File: src/rtl/io_pkg.sv
// Shared definitions for the IO store path: region codes, decoder address
// bounds, the default-width queue entry layout and the region priority rule.
package io_pkg;

   localparam logic [1:0] REG_NONE = 2'b00;
   localparam logic [1:0] REG_SHOW = 2'b01;
   localparam logic [1:0] REG_ORIG = 2'b10;
   localparam logic [1:0] REG_PROC = 2'b11;

   // Address bounds used by the upstream IO address decoder
   localparam int unsigned BOUND_MEM_HI  = 96;
   localparam int unsigned BOUND_SHOW    = 100;
   localparam int unsigned BOUND_ORIG_LO = 120;
   localparam int unsigned BOUND_PROC_LO = 130;
   localparam int unsigned BOUND_PROC_HI = 140;

   localparam int unsigned IO_ADDR_W = 24;
   localparam int unsigned IO_DATA_W = 32;

   typedef struct packed {
      logic [1:0]           region;
      logic [IO_ADDR_W-1:0] addr;
      logic [IO_DATA_W-1:0] data;
   } io_entry_t;

   // Overlapping decoder enables resolve as process > original > show
   function automatic logic [1:0] encode_region(input logic show_enb,
                                                input logic original_enb,
                                                input logic process_enb);
      if (process_enb)
         return REG_PROC;
      else if (original_enb)
         return REG_ORIG;
      else if (show_enb)
         return REG_SHOW;
      else
         return REG_NONE;
   endfunction

endpackage

File: src/rtl/io_region_enc.sv
// Priority encoder from the IO decoder enables to a region code, plus the
// qualified IO-store strobe.
module io_region_enc
   import io_pkg::*;
(
   input  logic       we,
   input  logic       show_enb,
   input  logic       original_enb,
   input  logic       process_enb,
   output logic       io_store,
   output logic [1:0] region
);

   // Resolve the region and flag stores that target an IO region
   always_comb begin
      region   = encode_region(show_enb, original_enb, process_enb);
      io_store = we & (region != REG_NONE);
   end

endmodule

File: src/rtl/io_store_queue.sv
// FIFO of CPU stores that hit an IO region, drained to the display/image
// writer over valid/ready. Stalls the CPU when a store cannot be accepted.
module io_store_queue
   import io_pkg::*;
#(
   parameter int unsigned DEPTH  = 8,
   parameter int unsigned ADDR_W = 24,
   parameter int unsigned DATA_W = 32
) (
   input  logic                       clk,
   input  logic                       rst,
   input  logic                       we,
   input  logic [ADDR_W-1:0]          address,
   input  logic [DATA_W-1:0]          wdata,
   input  logic                       show_enb,
   input  logic                       original_enb,
   input  logic                       process_enb,
   input  logic                       flush,
   output logic                       stall,
   output logic                       out_valid,
   input  logic                       out_ready,
   output logic [1:0]                 out_region,
   output logic [ADDR_W-1:0]          out_addr,
   output logic [DATA_W-1:0]          out_data,
   output logic [$clog2(DEPTH):0]     count
);

   localparam int unsigned PW = $clog2(DEPTH);
   localparam int unsigned CW = PW + 1;
   localparam logic [CW-1:0] FULL = CW'(DEPTH);

   typedef struct packed {
      logic [1:0]        region;
      logic [ADDR_W-1:0] addr;
      logic [DATA_W-1:0] data;
   } q_entry_t;

   q_entry_t        mem [DEPTH];
   q_entry_t        head;
   logic [PW-1:0]   wr_ptr;
   logic [PW-1:0]   rd_ptr;
   logic            io_store;
   logic [1:0]      region;
   logic            full;
   logic            push;
   logic            pop;

   io_region_enc u_enc (
      .we           (we),
      .show_enb     (show_enb),
      .original_enb (original_enb),
      .process_enb  (process_enb),
      .io_store     (io_store),
      .region       (region)
   );

   // Handshake decode; a pop while full frees the slot the push lands in
   always_comb begin
      full  = (count == FULL);
      pop   = out_valid & out_ready;
      push  = io_store & ~flush & (~full | pop);
      stall = io_store & full & ~pop & ~flush;
   end

   // Entry storage; zeroed on reset, left untouched by flush
   always_ff @(posedge clk) begin
      if (rst) begin
         for (int unsigned i = 0; i < DEPTH; i++)
            mem[i] <= '0;
      end else if (push) begin
         mem[wr_ptr] <= '{region: region, addr: address, data: wdata};
      end
   end

   // Pointer and occupancy tracking; reset and flush both empty the queue
   always_ff @(posedge clk) begin
      if (rst || flush) begin
         wr_ptr <= '0;
         rd_ptr <= '0;
         count  <= '0;
      end else begin
         if (push)
            wr_ptr <= wr_ptr + PW'(1);
         if (pop)
            rd_ptr <= rd_ptr + PW'(1);
         case ({push, pop})
            2'b10:   count <= count + CW'(1);
            2'b01:   count <= count - CW'(1);
            default: count <= count;
         endcase
      end
   end

   // Head entry presented straight from storage
   always_comb begin
      head       = mem[rd_ptr];
      out_valid  = (count != '0);
      out_region = head.region;
      out_addr   = head.addr;
      out_data   = head.data;
   end

endmodule

File: config.mk
export PLATFORM = asap7
export DESIGN_NAME = io_store_queue
export DESIGN_NICKNAME = d
export VERILOG_FILES = /design/src/rtl/io_pkg.sv /design/src/rtl/io_region_enc.sv /design/src/rtl/io_store_queue.sv
export SDC_FILE = /design/constraint.sdc
export NUM_CORES = 1
export LEC_CHECK = 0
export BUFFER_PORTS_ARGS = -buffer_cell BUFx2_ASAP7_75t_R
export CORE_ASPECT_RATIO = 1.2
export CORE_MARGIN = 1
export CORE_UTILIZATION = 43
export CORNER = BC
export DETAILED_ROUTE_END_ITERATION = 10
export HOLD_SLACK_MARGIN = 12.0
export PLACE_DENSITY = 0.65
export SLEW_MARGIN = 15
export SYNTH_ARGS = -nofsm -noshare
export SYNTH_HDL_FRONTEND = slang
export SYNTH_SLANG_ARGS = --single-unit
File: constraint.sdc
# times in ps, capacitances in fF
create_clock -name clk -period 680 [get_ports clk]
set_input_delay 34 -clock clk [delete_from_list [all_inputs] [get_ports clk]]
set_output_delay 34 -clock clk [all_outputs]
set_load 0.5 [all_outputs]
==> load_flow_metrics.sql, run 1 <==
INSERT INTO impl_metrics (metric_group, metric, value, unit) VALUES
('outcome', 'result_of_the_run', 'finished, final reports clean', ''),
('drt', 'final_antenna_net_count', '0', ''),
('floorplan', 'die_h', '32.6', 'um'),
('clocking', 'worst_skew_pair.late_latency', '73', 'ps'),
('clocking', 'cts.root.buffer_cell', 'BUFx8', ''),
('synth', 'synth.cells.most_frequent', 'DFFHQNx1 (477), OA21x2 (406), OAI21x1 (352)', ''),
('clocking', 'ctsHtreeMaxLevel', '1', ''),
('placed_design', 'port_buffers', '127', ''),
('clocking', 'clk_transition_reported_paths', '20', 'ps'),
('worst_setup_path', 'critical_path_class', 'flip-flop to output port', ''),
('sta', 'worst_slew_pin_slew', '279', 'ps'),
('worst_setup_path', 'critPathMaxFanout', '66', ''),
('synth', 'synth.avg_cell_area', '0.135', 'um^2'),
('global_routing', 'global_route_wire_length_before_repair', '11800', 'um'),
('synth', 'post-synth-top-count-cell', 'DFFHQNx1', ''),
('cells_and_area', 'postLayoutCellArea', '365', 'um^2'),
('power', 'p_leak', '0.249', 'uW'),
('power', 'power-per-cell-area', '5680', 'nW/um^2'),
('worst_setup_path', 'worst_ep_arrival_time', '456', 'ps'),
('worst_setup_path', 'startpoint_type', 'flip-flop', ''),
('floorplan', 'ioPinCount', '128', ''),
('clocking', 'post_cts.resized_instances', '0', ''),
('synth', 'synth-seq-area-share', '41.4', '%'),
('cells_and_area', 'final_core_util', '47.0', '%'),
('sta', 'report.final.setup_viol', '0', ''),
('drt', 'drc', '0', ''),
('global_routing', 'first_global_vias', '22320', ''),
('sta', 'final.setup.tns', '0', 'ps'),
('sta', 'period_minus_slack', '490', 'ps'),
('clocking', 'cts-buffers-inserted', '25', ''),
('floorplan', 'num_rows', '113', ''),
('floorplan', 'die_w', '27.5', 'um'),
('worst_setup_path', 'cp_data_required_time', '646', 'ps'),
('synth', 'yosys_most_used_dff', 'DFFHQNx1', ''),
('drt', 'first_pass_iters', '4', ''),
('power', 'max-vdd-ir-drop', '2.58', 'mV'),
('floorplan', 'start_util', '43.2', '%'),
('synth', 'synth-seq-cells', '477', ''),
('synth', 'async_reset_ff_share', '0', '%'),
('drt', 'wl_per_cell', '2.55', 'um'),
('sta', 'timing.final.crit_share', '72.0', '%'),
('clocking', 'postCtsSetupBuffers', '0', ''),
('placed_design', 'dp_hpwl', '4270', 'um'),
('drt', 'vias', '24180', ''),
('drt', 'postRouteWirelength', '7590', 'um'),
('global_routing', 'largest_net_degree_at_the_start_of_global_routing', '134', ''),
('cells_and_area', 'insertedDiodeCount', '0', ''),
('min_path', 'path_class_of_the_lowest_slack_min_delay_path', 'input pin to flip-flop', ''),
('min_path', 'hold_start', 'address[19]', ''),
('worst_setup_path', 'worstSetupEndpointType', 'output port', ''),
('synth', 'synthesis.yosys.warnings', '1', ''),
('synth', 'post_synth_main_area_contributors', 'DFFHQNx1 (41%), OA21x2 (12%), OAI21x1 (12%)', ''),
('cells_and_area', 'layout-drive-gt1-share', '41.5', '%'),
('drt', 'detailroute.wirelength.m4', '612', 'um'),
('cells_and_area', 'finalNetCount', '2735', ''),
('sta', 'fmax', '2040', 'MHz'),
('worst_setup_path', 'reg2reg_from', 'wr_ptr[2]$_SDFFE_PP0P_', ''),
('clocking', 'numClockSinks', '477', ''),
('global_routing', 'grt-busiest-layer', 'M2', ''),
('sta', 'timing.clock.skew', '8.63', 'ps'),
('synth', 'netlist-cell-type-count', '29', ''),
('synth', 'post_synth_inst_count', '2500', ''),
('drt', 'drt-initial-drc-count', '577', ''),
('synth', 'synth_top_area_share', '41.4', '%'),
('synth', 'mappedNetlistArea', '336', 'um^2'),
('drt', 'wl_m3', '3940', 'um'),
('floorplan', 'fp.coreArea', '778', 'um^2'),
('global_routing', 'grtUsageTotal', '9.93', '%'),
('sta', 'hold_viol_final', '0', ''),
('placed_design', 'gp_congestion', '0.535', ''),
('cells_and_area', 'syn_to_final_growth', '8.64', '%');
==> report_power, final <==
part / internal (uW) / switching [uW]
logic: 105 / 95.1
registers: 1070 / 13.2
clock network: 407 / 382
==> sequential cells by signal, summed over array words and instances (netlist names), named ones only <==
name    flops
wr_ptr      3
rd_ptr      3
count       4
mem       464
==> worst max-delay path, cell delays in order (launching register included) <==
cell and delay [ps]:
DFFHQNx3 109, INVx1 105, BUFx3 53, OA211x2 41, AO21x1 20, OA21x2 19, BUFx2 13
==> logic make-up (layout without fill, tap and decap cells) <==
family	Yosys count	in the layout	share of synthesized area (%)
AO/OA/AOI/OAI	1171	1171	37.8
adder cells (fa/ha/maj)	1	1	0.0607
buffers and inverters	448	636	8.72
AND/OR/NAND/NOR	400	400	11.9
XOR/XNOR	3	3	0.143
flip-flops	477	477	41.4
==> per-layer routing <==
layer	share of wire, %	vias up
M7	0	-
M6	0	0
M5	1.9	0
M4	8.1	130
M3	52	1210
M2	38	13686
M1	-	9154
==> per-stage QoR <==
| step | setup slack, ps | instances | total power [uW] | hold WS, ps |
|---|---|---|---|---|
| finish | 190 | 2971 | 2080 | 16.3 |
| global route | 172 | 2971 | 2120 | 12.8 |
| CTS | 188 | 2971 | 2090 | 12.6 |
| detailed placement | 242 | 2684 | 1300 | 43.3 |
| global placement | 247 | 2684 | 1300 | 42.8 |
| floorplan | 438 | 2500 | 1250 | 37.5 |
==> path summary, 6_finish.rpt <==
| kind | slack [ps] | to | cells past startpoint |
|---|---|---|---|
| max | 190 | out_data[19] | 6 |
| min | 16 | mem[0][51]$_SDFFCE_PN0P_ | 5 |
| max reg2reg | 205 | mem[7][26]$_SDFFCE_PN0P_ | 6 |
| min reg2reg | 43 | mem[7][15]$_SDFFCE_PN0P_ | 2 |
==> cell type report <==
cell class	count	area [um^2]
fillers	3782	412
multi-input cells	1575	168
clock inverters	8	0.933
inverters	190	8.35
clock buffers	37	9.72
well taps	283	8.25
flip-flops and latches	477	139
repair buffers	401	30.6
==> what timing repair did <==
item,CTS,global route
setup endpoints to repair,0,0
hold buffers,242,0
endpoints found under the hold margin,466,0
==> placed cells by master (no fill, tap or decap), types with 2 or more instances in the layout <==
master	synthesis	final
AOI21x1	3	3
OR3x1	67	67
AND4x2	2	2
AO32x1	116	116
BUFx12	0	4
INVx5	0	2
OAI21x1	352	352
NAND2x1	177	177
BUFx2	197	369
DFFHQNx3	0	2
OA21x2	406	406
XOR2x2	2	2
INVx1	190	188
BUFx16f	0	22
BUFx3	34	18
AND5x1	4	3
NOR3x1	62	62
AND4x1	2	2
AND3x1	3	3
INVx3	0	5
OR5x2	0	3
OR4x2	0	2
OA211x2	175	175
BUFx4f	9	6
AND2x2	8	8
AO21x1	119	119
OR2x2	62	62
DFFHQNx1	477	475
BUFx8	0	4
BUFx6f	18	14
NOR2x1	4	3
No activity file was read; power rests on OpenSTA's default activity.
==> run 2: changes to the inputs <==
==> constraint.sdc (replaced) <==
# times in ps, capacitances in fF
create_clock -name clk -period 470 [get_ports clk]
set_input_delay 23.5 -clock clk [delete_from_list [all_inputs] [get_ports clk]]
set_output_delay 23.5 -clock clk [all_outputs]
set_load 0.5 [all_outputs]
==> run 2 against run 1 <==
Compared with the run above: worst hold slack better by 0.10 ps; via count increased by 2.4%; clock power up 51%; clock skew decreased by 2.4 ps; setup slack got worse by 130 ps; global-route usage grew 0.34 points; wire length is 3.4% higher; flip-flop and latch count unchanged; sequential share of layout area shrank 0.69 points; critical path type unchanged; largest power group unchanged.
==> load_flow_metrics.sql, run 2 (synthesis gave the netlist of run 1 again) <==
INSERT INTO impl_metrics (metric_group, metric, value, unit) VALUES
('worst_setup_path', 'rr_worst_depth', '5', ''),
('cells_and_area', 'largest_register', 'mem', ''),
('sta', 'timing.clock.skew', '6.21', 'ps'),
('power', 'relative_contribution_of_the_clock_network_to_total_power', '38.8', '%'),
('drt', 'drt-initial-drc-count', '678', ''),
('worst_setup_path', 'timing.rr.end', 'mem[5][25]$_SDFFCE_PN0P_', ''),
('worst_setup_path', 'startpoint_type', 'flip-flop', ''),
('power', 'netSwitchingFraction', '23.2', '%'),
('clocking', 'post_cts.resized_instances', '0', ''),
('global_routing', 'largest_net_degree_at_the_start_of_global_routing', '110', ''),
('sta', 'finalMaxSlewViolations', '0', ''),
('placed_design', 'gp_congestion', '0.540', ''),
('clocking', 'ctsHtreeMaxLevel', '1', ''),
('floorplan', 'die_w', '27.5', 'um'),
('flow_run', 'timing.max_cap.violations', '0', ''),
('power', 'max-vdd-ir-drop', '3.52', 'mV'),
('worst_setup_path', 'cp_data_required_time', '447', 'ps'),
('cells_and_area', 'mostFrequentLayoutCells', 'DFFHQNx1 (475), BUFx2 (435), OA21x2 (406)', ''),
('clocking', 'cts.root.buffer_cell', 'BUFx8', ''),
('power', 'cellInternalPower', '2350', 'uW'),
('cells_and_area', 'layout.cells.most_common', 'DFFHQNx1', ''),
('clocking', 'worst_skew_pair.late_latency', '72', 'ps'),
('power', 'power.sequential.fraction', '51.3', '%'),
('sta', 'report.final.setup_viol', '0', ''),
('global_routing', 'first_global_vias', '22585', ''),
('global_routing', 'global_route_wire_length_before_repair', '12200', 'um'),
('sta', 'hold_viol_final', '0', ''),
('floorplan', 'die_h', '32.6', 'um'),
('drt', 'vias_per_cell', '8.12', ''),
('power', 'p_switching', '712', 'uW'),
('worst_setup_path', 'critical_path_class', 'flip-flop to output port', ''),
('sta', 'period_minus_slack', '405', 'ps'),
('sta', 'setup_repair_after_global_routing_missed_its_margin', 'no', ''),
('sta', 'timing.slew.headroom', '21.4', '%'),
('min_path', 'path_class_of_the_lowest_slack_min_delay_path', 'input pin to flip-flop', ''),
('clocking', 'cts-buffers-inserted', '25', ''),
('global_routing', 'overflow', '0', ''),
('drt', 'drc', '0', ''),
('clocking', 'numClockSinks', '477', ''),
('drt', 'vias', '24771', ''),
('floorplan', 'fp.coreArea', '778', 'um^2'),
('power', 'pwr-share-comb', '9.9', '%'),
('worst_setup_path', 'timing.reg2reg.setup_slack', '145', 'ps'),
('drt', 'postRouteWirelength', '7850', 'um'),
('worst_setup_path', 'worst_ep_arrival_time', '382', 'ps'),
('cells_and_area', 'final_core_util', '47.8', '%'),
('cells_and_area', 'insertedDiodeCount', '0', ''),
('clocking', 'hold_buffers', '305', ''),
('floorplan', 'num_rows', '113', ''),
('sta', 'final.setup.tns', '0', 'ps'),
('clocking', 'postCtsSetupBuffers', '0', ''),
('floorplan', 'ioPinCount', '128', ''),
('cells_and_area', 'top_regs', 'mem: 464 flops, count: 4 flops', ''),
('cells_and_area', 'largest_register_ff_count', '464', ''),
('clocking', 'clk_transition_reported_paths', '14', 'ps'),
('clocking', 'ctsLongestPathBuffers', '3', ''),
('clocking', 'clock_tree_from_tritoncts', 'built', ''),
('global_routing', 'grtUsageTotal', '10.3', '%'),
('sta', 'worst_slew_pin_slew', '252', 'ps'),
('placed_design', 'dp_hpwl', '4430', 'um'),
('drt', 'first_pass_iters', '5', ''),
('floorplan', 'start_util', '43.2', '%'),
('sta', 'fmax', '2470', 'MHz'),
('drt', 'final_antenna_net_count', '0', ''),
('worst_setup_path', 'reg2reg_from', 'wr_ptr[2]$_SDFFE_PP0P_', ''),
('outcome', 'result_of_the_run', 'finished, final reports clean', ''),
('floorplan', 'die_area', '898', 'um^2'),
('cells_and_area', 'layout-drive-gt1-share', '43.2', '%'),
('placed_design', 'port_buffers', '127', ''),
('worst_setup_path', 'critPathMaxFanout', '58', ''),
('cells_and_area', 'finalNetCount', '2816', ''),
('cells_and_area', 'syn_to_final_growth', '10.6', '%'),
('drt', 'wl_per_cell', '2.57', 'um'),
('sta', 'timing.final.crit_share', '86.2', '%'),
('worst_setup_path', 'worstSetupEndpointType', 'output port', ''),
('power', 'p_leak', '0.255', 'uW'),
('power', 'power-per-cell-area', '8240', 'nW/um^2'),
('worst_setup_path', 'timing.critical_path.to', 'out_addr[11]', '');
-- run 2: cell count changes in the layout (fill, tap and decap cells not counted) --
cell          delta
BUFx4f           -2
BUFx3           +17
CKINVDCx5p33     -1
INVx3            -3
BUFx24           +2
BUFx2           +66
BUFx16f          +1
-- run 2: power by group through the flow --
stage               combinational [uW]  sequential [uW]  clock (uW)
detailed placement                 255             1630           0
finish                             303             1570        1190
global route                       317             1570        1240
CTS                                304             1570        1200
global placement                   253             1620           0
floorplan                          183             1620           0
-- run 2: worst max-delay path, stage by stage (launching register included) --
cell      delay [ps]
DFFHQNx3          82
BUFx6f            32
BUFx16f           34
OA211x2           46
OR3x1             23
OA21x2            14
BUFx2             14
-- run 2: per-layer routing --
metal | part of all wire, % | global-route usage (%) | wire length (um)
M2 | 38 | 24.0 | 2970
M3 | 52 | 22.7 | 4100
M4 | 8.0 | 1.25 | 627
M5 | 1.8 | 1.45 | 143
M6 | 0 | 0 | 0
M7 | 0 | 0 | 0
-- run 2: layout make-up --
cell class	count	area, um^2
fill	3876	406
multi-input combinational	1575	168
sequential	477	139
timing repair buffer	482	37.0
clock buffer	40	10.6
inverter	190	8.35
tap	283	8.25
clock inverter	4	0.394
-- run 2: worst min-delay path by stage --
stage,cells past startpoint,endpoint,slack (ps),startpoint
after floorplan,2,mem[2][56]$_SDFFCE_PN0P_,27,process_enb
after global placement,2,mem[7][53]$_SDFFCE_PN0P_,43,mem[7][53]$_SDFFCE_PN0P_
after detailed placement,2,mem[7][43]$_SDFFCE_PN0P_,43,mem[7][43]$_SDFFCE_PN0P_
after CTS,6,wr_ptr[2]$_SDFFE_PP0P_,13,flush
after global routing,6,mem[0][54]$_SDFFCE_PN0P_,14,address[22]
final,6,wr_ptr[2]$_SDFFE_PP0P_,16,flush
-- run 2: metrics by stage --
step                instance area [um^2]  worst slack (ps)  total power, uW  hold slack, ps  cells
detailed placement                   339               138             1880            43.3   2701
finish                               372              64.8             3060            16.4   3051
CTS                                  372              70.7             3070            13.3   3050
global route                         372              56.1             3120            14.3   3051
global placement                     339               140             1880            42.8   2701
floorplan                            336               228             1810            27.0   2500
==> run 3: changes to the inputs <==
--- a/config.mk
+++ b/config.mk
@@ -5,7 +5,7 @@
 export SDC_FILE = /design/constraint.sdc
 export NUM_CORES = 1
 export LEC_CHECK = 0
-export BUFFER_PORTS_ARGS = -buffer_cell BUFx2_ASAP7_75t_R
+export BUFFER_PORTS_ARGS = -buffer_cell BUFx4_ASAP7_75t_R
 export CORE_ASPECT_RATIO = 1.2
 export CORE_MARGIN = 1
 export CORE_UTILIZATION = 43
==> run 3 against run 2 <==
Compared with the run above: core utilization rose by 0.35 points; global-route usage is 0.064 points lower; final area increased by 0.73%; die area is the same; flip-flop and latch count is the same; clock-buffer cell count shrank 2; sequential share of layout area shrank 0.27 points; via count is 0.96% lower; critical path depth did not move; first-iteration DRC count down 17%; wire length fell by 0.28%; critical path type unchanged; critical endpoint is now out_data[1]; largest cell class unchanged.
==> load_flow_metrics.sql, run 3 (synthesis gave the netlist of run 1 again) <==
INSERT INTO impl_metrics (metric_group, metric, value, unit) VALUES
('placed_design', 'dp_hpwl', '4480', 'um'),
('sta', 'timing.final.crit_share', '87.0', '%'),
('cells_and_area', 'fin_cells', '3052', ''),
('cells_and_area', 'top_regs', 'mem: 464 flops, count: 4 flops', ''),
('floorplan', 'num_rows', '113', ''),
('cells_and_area', 'insertedDiodeCount', '0', ''),
('sta', 'fmax', '2440', 'MHz'),
('clocking', 'ctsLongestPathBuffers', '3', ''),
('global_routing', 'largest_net_degree_at_the_start_of_global_routing', '135', ''),
('sta', 'setup_repair_after_global_routing_missed_its_margin', 'no', ''),
('drt', 'first_pass_iters', '4', ''),
('clocking', 'postCtsSetupBuffers', '0', ''),
('placed_design', 'gp_congestion', '0.541', ''),
('clocking', 'clk_transition_reported_paths', '17', 'ps'),
('power', 'power-per-cell-area', '7940', 'nW/um^2'),
('power', 'max-vdd-ir-drop', '4.01', 'mV'),
('sta', 'finalMaxSlewViolations', '0', ''),
('cells_and_area', 'largest_register_ff_count', '464', ''),
('clocking', 'cts.root.buffer_cell', 'BUFx8', ''),
('drt', 'wl_per_cell', '2.56', 'um'),
('floorplan', 'start_util', '43.2', '%'),
('global_routing', 'global_route_wire_length_before_repair', '12000', 'um'),
('clocking', 'numClockSinks', '477', ''),
('sta', 'period_minus_slack', '409', 'ps'),
('worst_setup_path', 'crit_path_cell_trace', 'INVx3 -> BUFx6f -> OA211x2 -> OR3x1 -> OA21x2 -> BUFx4', ''),
('worst_setup_path', 'worstSetupEndpointType', 'output port', ''),
('clocking', 'clock_tree_from_tritoncts', 'built', ''),
('clocking', 'ctsHtreeMaxLevel', '1', ''),
('cells_and_area', 'finalNetCount', '2816', ''),
('worst_setup_path', 'critPathMaxFanout', '70', ''),
('sta', 'timing.clock.skew', '7.50', 'ps'),
('cells_and_area', 'syn_to_final_growth', '11.4', '%'),
('floorplan', 'ioPinCount', '128', ''),
('drt', 'postRouteWirelength', '7820', 'um'),
('floorplan', 'die_h', '32.6', 'um'),
('power', 'p_leak', '0.259', 'uW'),
('worst_setup_path', 'startpoint_type', 'flip-flop', ''),
('clocking', 'worst_skew_pair.late_latency', '74', 'ps'),
('worst_setup_path', 'cp_data_required_time', '447', 'ps'),
('clocking', 'hold_buffers', '296', ''),
('flow_run', 'timing.max_cap.violations', '0', ''),
('cells_and_area', 'layout-drive-gt1-share', '43.2', '%'),
('global_routing', 'first_global_vias', '22254', ''),
('drt', 'vias', '24533', ''),
('drt', 'vias_per_cell', '8.04', ''),
('clocking', 'post_cts.resized_instances', '0', ''),
('drt', 'final_antenna_net_count', '0', ''),
('global_routing', 'grtUsageTotal', '10.2', '%'),
('drt', 'drc', '0', ''),
('worst_setup_path', 'worst_ep_arrival_time', '386', 'ps'),
('sta', 'final.setup.tns', '0', 'ps'),
('worst_setup_path', 'critical_path_class', 'flip-flop to output port', ''),
('floorplan', 'die_area', '898', 'um^2'),
('min_path', 'path_class_of_the_lowest_slack_min_delay_path', 'input pin to flip-flop', ''),
('global_routing', 'overflow', '0', ''),
('sta', 'report.final.setup_viol', '0', ''),
('placed_design', 'post-place-cells', '2711', ''),
('cells_and_area', 'largest_register', 'mem', ''),
('floorplan', 'fp.coreArea', '778', 'um^2'),
('floorplan', 'die_w', '27.5', 'um'),
('outcome', 'result_of_the_run', 'finished, final reports clean', ''),
('sta', 'worst_slew_pin_slew', '265', 'ps'),
('clocking', 'cts-buffers-inserted', '25', ''),
('cells_and_area', 'mostFrequentLayoutCells', 'DFFHQNx1 (475), OA21x2 (406), OAI21x1 (352)', ''),
('drt', 'drt-initial-drc-count', '565', ''),
('worst_setup_path', 'cpPeakStageDelay', '80', 'ps'),
('sta', 'timing.slew.headroom', '17.2', '%'),
('cells_and_area', 'layout.cells.most_common', 'DFFHQNx1', ''),
('placed_design', 'port_buffers', '127', ''),
('sta', 'hold_viol_final', '0', ''),
('worst_setup_path', 'slowest_stage', 'DFFHQNx3', '');
run 3: where the power goes:
part / total (uW) / switching, uW / leakage, uW / internal (uW)
combinational: 321 / 144 / 0.171 / 176
sequential: 1570 / 18.2 / 0.0787 / 1550
clock: 1080 / 538 / 0.00927 / 546
total: 2980 / 701 / 0.259 / 2280
run 3: final cells by class:
type / count / area (um^2)
Clock buffer: 38 / 9.19
Clock inverter: 7 / 0.510
Fill cell: 3811 / 403
Inverter: 190 / 8.35
Multi-Input combinational cell: 1575 / 168
Sequential cell: 477 / 139
Tap cell: 283 / 8.25
Timing Repair Buffer: 482 / 41.0
run 3: path summary, 6_finish.rpt:
check | startpoint | endpoint | slack, ps | cells past startpoint
worst max-delay path | flip-flop | out_data[1] | 61 | 6
worst min register to register | mem[7][20]$_SDFFCE_PN0P_ | mem[7][20]$_SDFFCE_PN0P_ | 43 | 2
worst min-delay path | address[2] | mem[4][34]$_SDFFCE_PN0P_ | 16 | 5
worst max register to register | count[0]$_SDFFE_PP0P_ | mem[6][23]$_SDFFCE_PN0P_ | 156 | 6
run 3: worst max-delay path, delay by kind of cell, from the launching register on:
kind	cells	cell delay (ps)
buf+inv	3	135
flops	1	80
compound gates	2	52
simple gates	1	21
run 3: metal layers:
layer | vias to the layer above | GRT usage, % | wire, um | share of wire [%]
M5 | 0 | 1.51 | 147 | 1.9
M3 | 1273 | 22.4 | 4040 | 52
M4 | 133 | 1.27 | 642 | 8.2
M6 | 0 | 0 | 0 | 0
M2 | 13811 | 24.0 | 2990 | 38
M1 | 9316 | - | - | -
M7 | - | 0 | 0 | 0
run 3: stage by stage:
stage | worst slack [ps] | hold slack, ps | utilization, % | cell area [um^2] | power (uW)
6_report | 61.0 | 15.7 | 48.2 | 375 | 2980
5_1_grt | 51.6 | 13.5 | 48.2 | 375 | 3040
4_1_cts | 68.1 | 12.3 | 48.2 | 375 | 2990
3_5_place_dp | 150 | 43.2 | 44.2 | 344 | 1900
3_3_place_gp | 145 | 42.8 | 44.2 | 344 | 1900
2_1_floorplan | 228 | 27.0 | - | 336 | 1810
